--- config.mk ---
export PLATFORM = asap7
export DESIGN_NAME = seq_divider_4b_flat
export DESIGN_NICKNAME = d
export VERILOG_FILES = /design/src/rtl/seq_divider_4b_if.sv /design/src/rtl/seq_divider_4b.sv /design/src/flat_wrapper.sv
export SDC_FILE = /design/constraint.sdc
export NUM_CORES = 1
export LEC_CHECK = 0
export BUFFER_PORTS_ARGS = -buffer_cell BUFx3_ASAP7_75t_R
export CAP_MARGIN = 20
export CORE_ASPECT_RATIO = 1.75
export CORE_MARGIN = 1.2
export CORE_UTILIZATION = 30
export CORNER = TC
export DETAILED_ROUTE_END_ITERATION = 10
export SYNTH_ARGS = -nofsm -noshare
export SYNTH_HDL_FRONTEND = slang
export SYNTH_SLANG_ARGS = --single-unit
--- constraint.sdc ---
# times in ps, capacitances in fF
create_clock -name clk -period 320 [get_ports clk]
set_input_delay 32 -clock clk [delete_from_list [all_inputs] [get_ports clk]]
set_output_delay 32 -clock clk [all_outputs]
set_load 3 [all_outputs]
--- src/rtl/seq_divider_4b_if.sv ---
// Purpose: start/ready/valid handshake and operand/result bus for seq_divider_4b.
// Latency: none, this is wiring only.
// Backpressure: the master may only have start accepted while the slave drives ready=1.
interface seq_divider_4b_if #(
  parameter int WIDTH = 4
) ();

  // Request side, driven by the sequencing control logic
  logic             start;
  logic [WIDTH-1:0] dividend;
  logic [WIDTH-1:0] divisor;

  // Response side, driven by the divider
  logic             ready;
  logic [WIDTH-1:0] quotient;
  logic [WIDTH-1:0] remainder;
  logic             valid;
  logic             div_by_zero;

  // Control logic issuing divisions
  modport master (
    output start,
    output dividend,
    output divisor,
    input  ready,
    input  quotient,
    input  remainder,
    input  valid,
    input  div_by_zero
  );

  // Divider datapath
  modport slave (
    input  start,
    input  dividend,
    input  divisor,
    output ready,
    output quotient,
    output remainder,
    output valid,
    output div_by_zero
  );

endinterface

--- src/rtl/seq_divider_4b.sv ---
// Purpose: multi-cycle restoring divider, one quotient bit per clock; DIV_SIGNED_EN selects two's complement operands.
// Latency: accepted start in cycle N gives valid in N+WIDTH+1 (N+1 for a zero divisor); next start accepted in N+WIDTH+2.
// Backpressure: ready is low from the cycle after acceptance until the valid cycle; start while ready=0 is dropped.
module seq_divider_4b #(
  parameter int WIDTH = 4
) (
  input  logic           clk,
  input  logic           rst,
  seq_divider_4b_if.slave bus
);

  // Iteration counter must hold 0..WIDTH-1 with room to spare
  localparam int CW = $clog2(WIDTH) + 1;
  localparam logic [WIDTH-1:0] ONE = {{(WIDTH-1){1'b0}}, 1'b1};
  localparam logic [CW-1:0]    LAST_ITER = CW'(WIDTH - 1);

  typedef enum logic [1:0] {
    IDLE = 2'd0,
    CALC = 2'd1,
    DONE = 2'd2
  } state_t;

  // Control state
  state_t           state_q, state_d;
  logic [CW-1:0]    cnt_q, cnt_d;

  // Working registers: partial remainder, quotient shift register, latched divisor
  logic [WIDTH-1:0] rem_q, rem_d;
  logic [WIDTH-1:0] quo_q, quo_d;
  logic [WIDTH-1:0] dsr_q, dsr_d;

  // Registered outputs
  logic             ready_q, ready_d;
  logic             valid_q, valid_d;
  logic [WIDTH-1:0] quotient_q, quotient_d;
  logic [WIDTH-1:0] remainder_q, remainder_d;
  logic             dbz_q, dbz_d;

`ifdef DIV_SIGNED_EN
  // Result signs recorded at acceptance, applied when the magnitudes are done
  logic             qneg_q, qneg_d;
  logic             rneg_q, rneg_d;
`endif

  // Combinational datapath signals
  logic [WIDTH:0]   shifted;
  logic [WIDTH:0]   trial;
  logic             step_ok;
  logic [WIDTH-1:0] rem_step;
  logic [WIDTH-1:0] quo_step;
  logic [WIDTH-1:0] dvd_mag;
  logic [WIDTH-1:0] dsr_mag;
  logic [WIDTH-1:0] q_out;
  logic [WIDTH-1:0] r_out;

  // One restoring step: shift in the next dividend bit, subtract if it fits
  always_comb begin
    // The partial remainder is always below the divisor, so after the shift
    // it fits WIDTH+1 bits and the trial's MSB is a clean sign bit.
    shifted  = {rem_q, quo_q[WIDTH-1]};
    trial    = shifted - {1'b0, dsr_q};
    step_ok  = ~trial[WIDTH];
    rem_step = step_ok ? trial[WIDTH-1:0] : shifted[WIDTH-1:0];
    quo_step = {quo_q[WIDTH-2:0], step_ok};
  end

  // Operand magnitudes at acceptance and sign fix-up of the final step
  always_comb begin
`ifdef DIV_SIGNED_EN
    // The most-negative value maps to 2^(WIDTH-1), which still fits unsigned
    dvd_mag = bus.dividend[WIDTH-1] ? (~bus.dividend + ONE) : bus.dividend;
    dsr_mag = bus.divisor[WIDTH-1]  ? (~bus.divisor  + ONE) : bus.divisor;
    // Negation wraps, so most-negative / -1 naturally returns most-negative
    q_out   = qneg_q ? (~quo_step + ONE) : quo_step;
    r_out   = rneg_q ? (~rem_step + ONE) : rem_step;
`else
    dvd_mag = bus.dividend;
    dsr_mag = bus.divisor;
    q_out   = quo_step;
    r_out   = rem_step;
`endif
  end

  // Next-state and next-output logic for the IDLE/CALC/DONE sequence
  always_comb begin
    state_d     = state_q;
    cnt_d       = cnt_q;
    rem_d       = rem_q;
    quo_d       = quo_q;
    dsr_d       = dsr_q;
    ready_d     = ready_q;
    valid_d     = 1'b0;
    quotient_d  = quotient_q;
    remainder_d = remainder_q;
    dbz_d       = dbz_q;
`ifdef DIV_SIGNED_EN
    qneg_d      = qneg_q;
    rneg_d      = rneg_q;
`endif

    case (state_q)
      IDLE: begin
        ready_d = 1'b1;
        if (bus.start) begin
          ready_d = 1'b0;
          dsr_d   = dsr_mag;
`ifdef DIV_SIGNED_EN
          qneg_d  = bus.dividend[WIDTH-1] ^ bus.divisor[WIDTH-1];
          rneg_d  = bus.dividend[WIDTH-1];
`endif
          if (bus.divisor == '0) begin
            // Zero divisor skips the iterations; results publish next cycle
            state_d     = DONE;
            valid_d     = 1'b1;
            quotient_d  = '1;
            remainder_d = bus.dividend;
            dbz_d       = 1'b1;
          end else begin
            state_d = CALC;
            rem_d   = '0;
            quo_d   = dvd_mag;
            cnt_d   = '0;
          end
        end
      end

      CALC: begin
        ready_d = 1'b0;
        rem_d   = rem_step;
        quo_d   = quo_step;
        cnt_d   = cnt_q + CW'(1);
        if (cnt_q == LAST_ITER) begin
          // Outputs are registered, so they are loaded on the way into DONE
          state_d     = DONE;
          valid_d     = 1'b1;
          quotient_d  = q_out;
          remainder_d = r_out;
          dbz_d       = 1'b0;
        end
      end

      DONE: begin
        state_d = IDLE;
        ready_d = 1'b1;
      end

      default: begin
        state_d = IDLE;
        ready_d = 1'b1;
      end
    endcase
  end

  // State and output registers; reset aborts any operation in flight
  always_ff @(posedge clk) begin
    if (rst) begin
      state_q     <= IDLE;
      cnt_q       <= '0;
      rem_q       <= '0;
      quo_q       <= '0;
      dsr_q       <= '0;
      ready_q     <= 1'b1;
      valid_q     <= 1'b0;
      quotient_q  <= '0;
      remainder_q <= '0;
      dbz_q       <= 1'b0;
`ifdef DIV_SIGNED_EN
      qneg_q      <= 1'b0;
      rneg_q      <= 1'b0;
`endif
    end else begin
      state_q     <= state_d;
      cnt_q       <= cnt_d;
      rem_q       <= rem_d;
      quo_q       <= quo_d;
      dsr_q       <= dsr_d;
      ready_q     <= ready_d;
      valid_q     <= valid_d;
      quotient_q  <= quotient_d;
      remainder_q <= remainder_d;
      dbz_q       <= dbz_d;
`ifdef DIV_SIGNED_EN
      qneg_q      <= qneg_d;
      rneg_q      <= rneg_d;
`endif
    end
  end

  assign bus.ready       = ready_q;
  assign bus.valid       = valid_q;
  assign bus.quotient    = quotient_q;
  assign bus.remainder   = remainder_q;
  assign bus.div_by_zero = dbz_q;

endmodule

--- src/flat_wrapper.sv ---
// flat-port wrapper written by rule: the top's interface ports become plain ports
module seq_divider_4b_flat 
#(
  parameter int WIDTH = 4
)
  (clk, rst, bus_start, bus_dividend, bus_divisor, bus_ready, bus_quotient, bus_remainder, bus_valid, bus_div_by_zero);
  seq_divider_4b_if #(.WIDTH(WIDTH)) bus_i ();
  input  logic clk;
  input  logic rst;
  input wire logic [$bits(bus_i.start)-1:0] bus_start;
  input wire logic [$bits(bus_i.dividend)-1:0] bus_dividend;
  input wire logic [$bits(bus_i.divisor)-1:0] bus_divisor;
  output wire logic [$bits(bus_i.ready)-1:0] bus_ready;
  output wire logic [$bits(bus_i.quotient)-1:0] bus_quotient;
  output wire logic [$bits(bus_i.remainder)-1:0] bus_remainder;
  output wire logic [$bits(bus_i.valid)-1:0] bus_valid;
  output wire logic [$bits(bus_i.div_by_zero)-1:0] bus_div_by_zero;
  assign bus_i.start = bus_start;
  assign bus_i.dividend = bus_dividend;
  assign bus_i.divisor = bus_divisor;
  assign bus_ready = bus_i.ready;
  assign bus_quotient = bus_i.quotient;
  assign bus_remainder = bus_i.remainder;
  assign bus_valid = bus_i.valid;
  assign bus_div_by_zero = bus_i.div_by_zero;
  seq_divider_4b #(.WIDTH(WIDTH)) u_core (.clk(clk), .rst(rst), .bus(bus_i));
endmodule
==> impl_metrics.tcl <==
set metrics [dict create \
    critPathLaunch "u_core.dsr_q[0]" \
    drc_errors 0 \
    synth_area_leaders "DFFHQNx1 (38%), INVx1 (4.5%), OA211x2 (4.4%), AO21x1 (4.1%), OA31x2 (4.1%)" \
    whs_ps 3.70 \
    synth_comb_area_leader "compound AO/OA/AOI/OAI gates" \
    rr_worst_depth 8 \
    synth_compound_area_share_pct 26.7 \
    die_y_um 13.6 \
    initial_utilization_pct 31.4 \
    cp-end-kind "register" \
    ios 22 \
    track_usage_pct 4.21 \
    r2r_end "u_core.rem_q[3]" \
    hold_viol_final 0 \
    synth_largest_area_cell "DFFHQNx1" \
    yosys_warnings 1 \
    worstSkewPairLatency_ps 55 \
    synth_nets 176 \
    rr_startpoint "u_core.dsr_q[0]" \
    drv_slew 0 \
    async_flop_share_pct 0 \
    min_period_ps 302 \
    dp_hpwl_um 296 \
    slew_headroom_pct 76.2 \
    grt_overflow 0 \
    worstPathMaxFanout 3 \
    diodes 0 \
    synthFlopType "DFFHQNx1" \
    cts_root_buf "BUFx4" \
    fp.dieW_um 8.79 \
    cts.clk_slew.worst_paths_ps 29 \
    synthesis.area_um2 21.4 \
    timing.fmax_mhz 3310 \
    synthCells 163 \
    cp-endpoint "u_core.rem_q[3]" \
    synth.distinct_cells 32 \
    hold_buffers 0 \
    status "finished, final reports clean" \
    gp_congestion 0.472 \
    cap_violations 0 \
    cp.arrival_ps 347 \
    cts_sinks 28 \
    wire_per_inst_um 1.44 \
    fin_setup_tns_ps 0 \
    num_vias 1406 \
    htreeDepth 1 \
    post-cts-setup-buffer-count 0 \
    tightestPinTransition_ps 76.2 \
    ant_nets 0 \
    hold_path.class "in -> reg" \
    vdd_drop_max_uv 1670 \
    leakage_uw 0.0216 \
    placementRows 40 \
    synth_xor_area_share_pct 3.00 \
    yosysSeqAreaShare_pct 38.1 \
    worstSetupPathType "reg -> reg" \
    synth_simple_gate_area_share_pct 20.4 \
    hold_depth 2 \
    core_um2 68.2 \
    cts_made_buffers 3 \
    syn_area_per_cell_um2 0.131 \
    grt_pass1_vias 1418 \
    drive_above_1_share_pct 38.4 \
    fin_skew_ps 3.16 \
    routed_wl_um 382 \
    drtIter0Drc 28 \
    period_share_pct 94.4 \
    detail_route.first_pass.iterations 2 \
    use_m3_pct 9.25 \
    grt_pass1_wl_um 637 \
    r2r_slack_ps 18 \
    globalRoutem2Util_pct 8.27 \
    syn_to_final_growth_pct 20.4 \
    grt_busiest_layer "M3" \
    setup_viol 0 \
    via_per_inst 5.31 \
    synthAdderAreaFrac_pct 2.59 \
    place.port_buffers 21 \
    cts_resized 0 \
    startpoint_type "register" \
    p_per_area_mw_per_mm2 9110 \
    rsz0062_at_grt "false" \
    synth_top_area_share_pct 38.1 \
    gr-usage-m4_pct 1.07 \
    crit_required_ps 365 \
    dieArea_um2 119 \
    grt_start_max_net_pins 23 \
    clk_path_buf_depth 2 \
    ys_ff_latch 28 \
    cts_tree "built" \
    layout.nets 199 \
]
-- kinds of logic (layout without fill, tap and decap cells) --
kind of cell | after synthesis | count (layout)
compound gates | 46 | 46
simple gates | 46 | 46
buf+inv | 36 | 58
flops | 28 | 28
xor+xnor | 4 | 4
fa+ha+maj | 3 | 3
-- worst min path at each step --
stage / endpoint / slack, ps / startpoint
finish: u_core.dsr_q[0] / 4 / bus_divisor[0]
global route: u_core.dsr_q[2] / 2 / bus_divisor[2]
CTS: u_core.dsr_q[0] / 4 / bus_divisor[0]
detailed placement: u_core.quo_q[0] / 65 / u_core.quo_q[0]
global placement: u_core.quo_q[0] / 65 / u_core.quo_q[0]
floorplan: u_core.bus.ready / 51 / bus_start
-- routing by layer --
metal | vias to the layer above | wire length (um)
M1 | 595 | -
M2 | 754 | 150
M3 | 47 | 196
M4 | 10 | 24
M5 | 0 | 11
M6 | 0 | 0
M7 | - | 0
-- cell usage after synthesis (2+ instances only) --
cell type,number
DFFHQNx1,28
BUFx2,5
XNOR2x2,3
AND2x2,7
INVx1,22
AND3x1,8
OA211x2,8
OR4x1,4
FAx1,2
INVx2,6
AOI21x1,5
NOR2x1,8
OA21x2,7
OR3x1,7
NAND2x1,7
OAI22x1,3
NAND3x1,3
AO221x1,4
AO21x1,10
OA31x2,4
-- placed cells by master, fill, tap and decap left out, types with 4 or more instances in the layout --
master,instances
INVx2,6
DFFHQNx1,28
INVx1,22
AO221x1,4
AOI21x1,5
AND2x2,7
OR4x1,4
BUFx3,25
NAND2x1,7
OA21x2,7
AO21x1,10
OA211x2,8
NOR2x1,8
AND3x1,8
OR3x1,7
OA31x2,4
-- power by group --
group / internal [uW] / leakage (uW) / switching [uW]
Sequential: 112 / 0.00622 / 6.47
Combinational: 30.5 / 0.0149 / 31.3
Clock: 22.9 / 0.000495 / 31.6
Total: 165 / 0.0216 / 69.4
-- state kept, by name, summed over array words and instances (netlist names) --
register                count
u_core.dsr_q                4
u_core.quo_q                4
u_core.bus.valid            1
u_core.state_q              2
u_core.rem_q                4
u_core.bus.quotient         4
u_core.bus.remainder        4
u_core.bus.ready            1
u_core.bus.div_by_zero      1
u_core.cnt_q                3
-- layout make-up --
class,count,area (um^2)
clock buffer,4,0.423
timing repair buffer,25,2.19
fill,347,42.5
sequential,28,8.16
inverter,29,1.40
tap,80,2.33
multi-input combinational,99,11.3
-- through the flow --
stage	cells	cell area, um^2	utilization, %	power [uW]	worst slack [ps]
after floorplan	163	21.4	-	175	17.4
after global placement	261	25.4	37.2	185	18.8
after detailed placement	261	25.4	37.2	186	15.5
after CTS	265	25.8	37.8	237	16.5
after global routing	265	25.8	37.8	243	8.83
final	265	25.8	37.8	235	17.9
-- critical path, cell delays in order, from the launching register on --
cell	delay (ps)
DFFHQNx1	59
INVx1	12
AND2x2	23
FAx1	40
FAx1	35
XOR2x2	35
AO21x1	26
OR4x1	42
NAND3x1	20
Power figures use the tool's default switching activity.
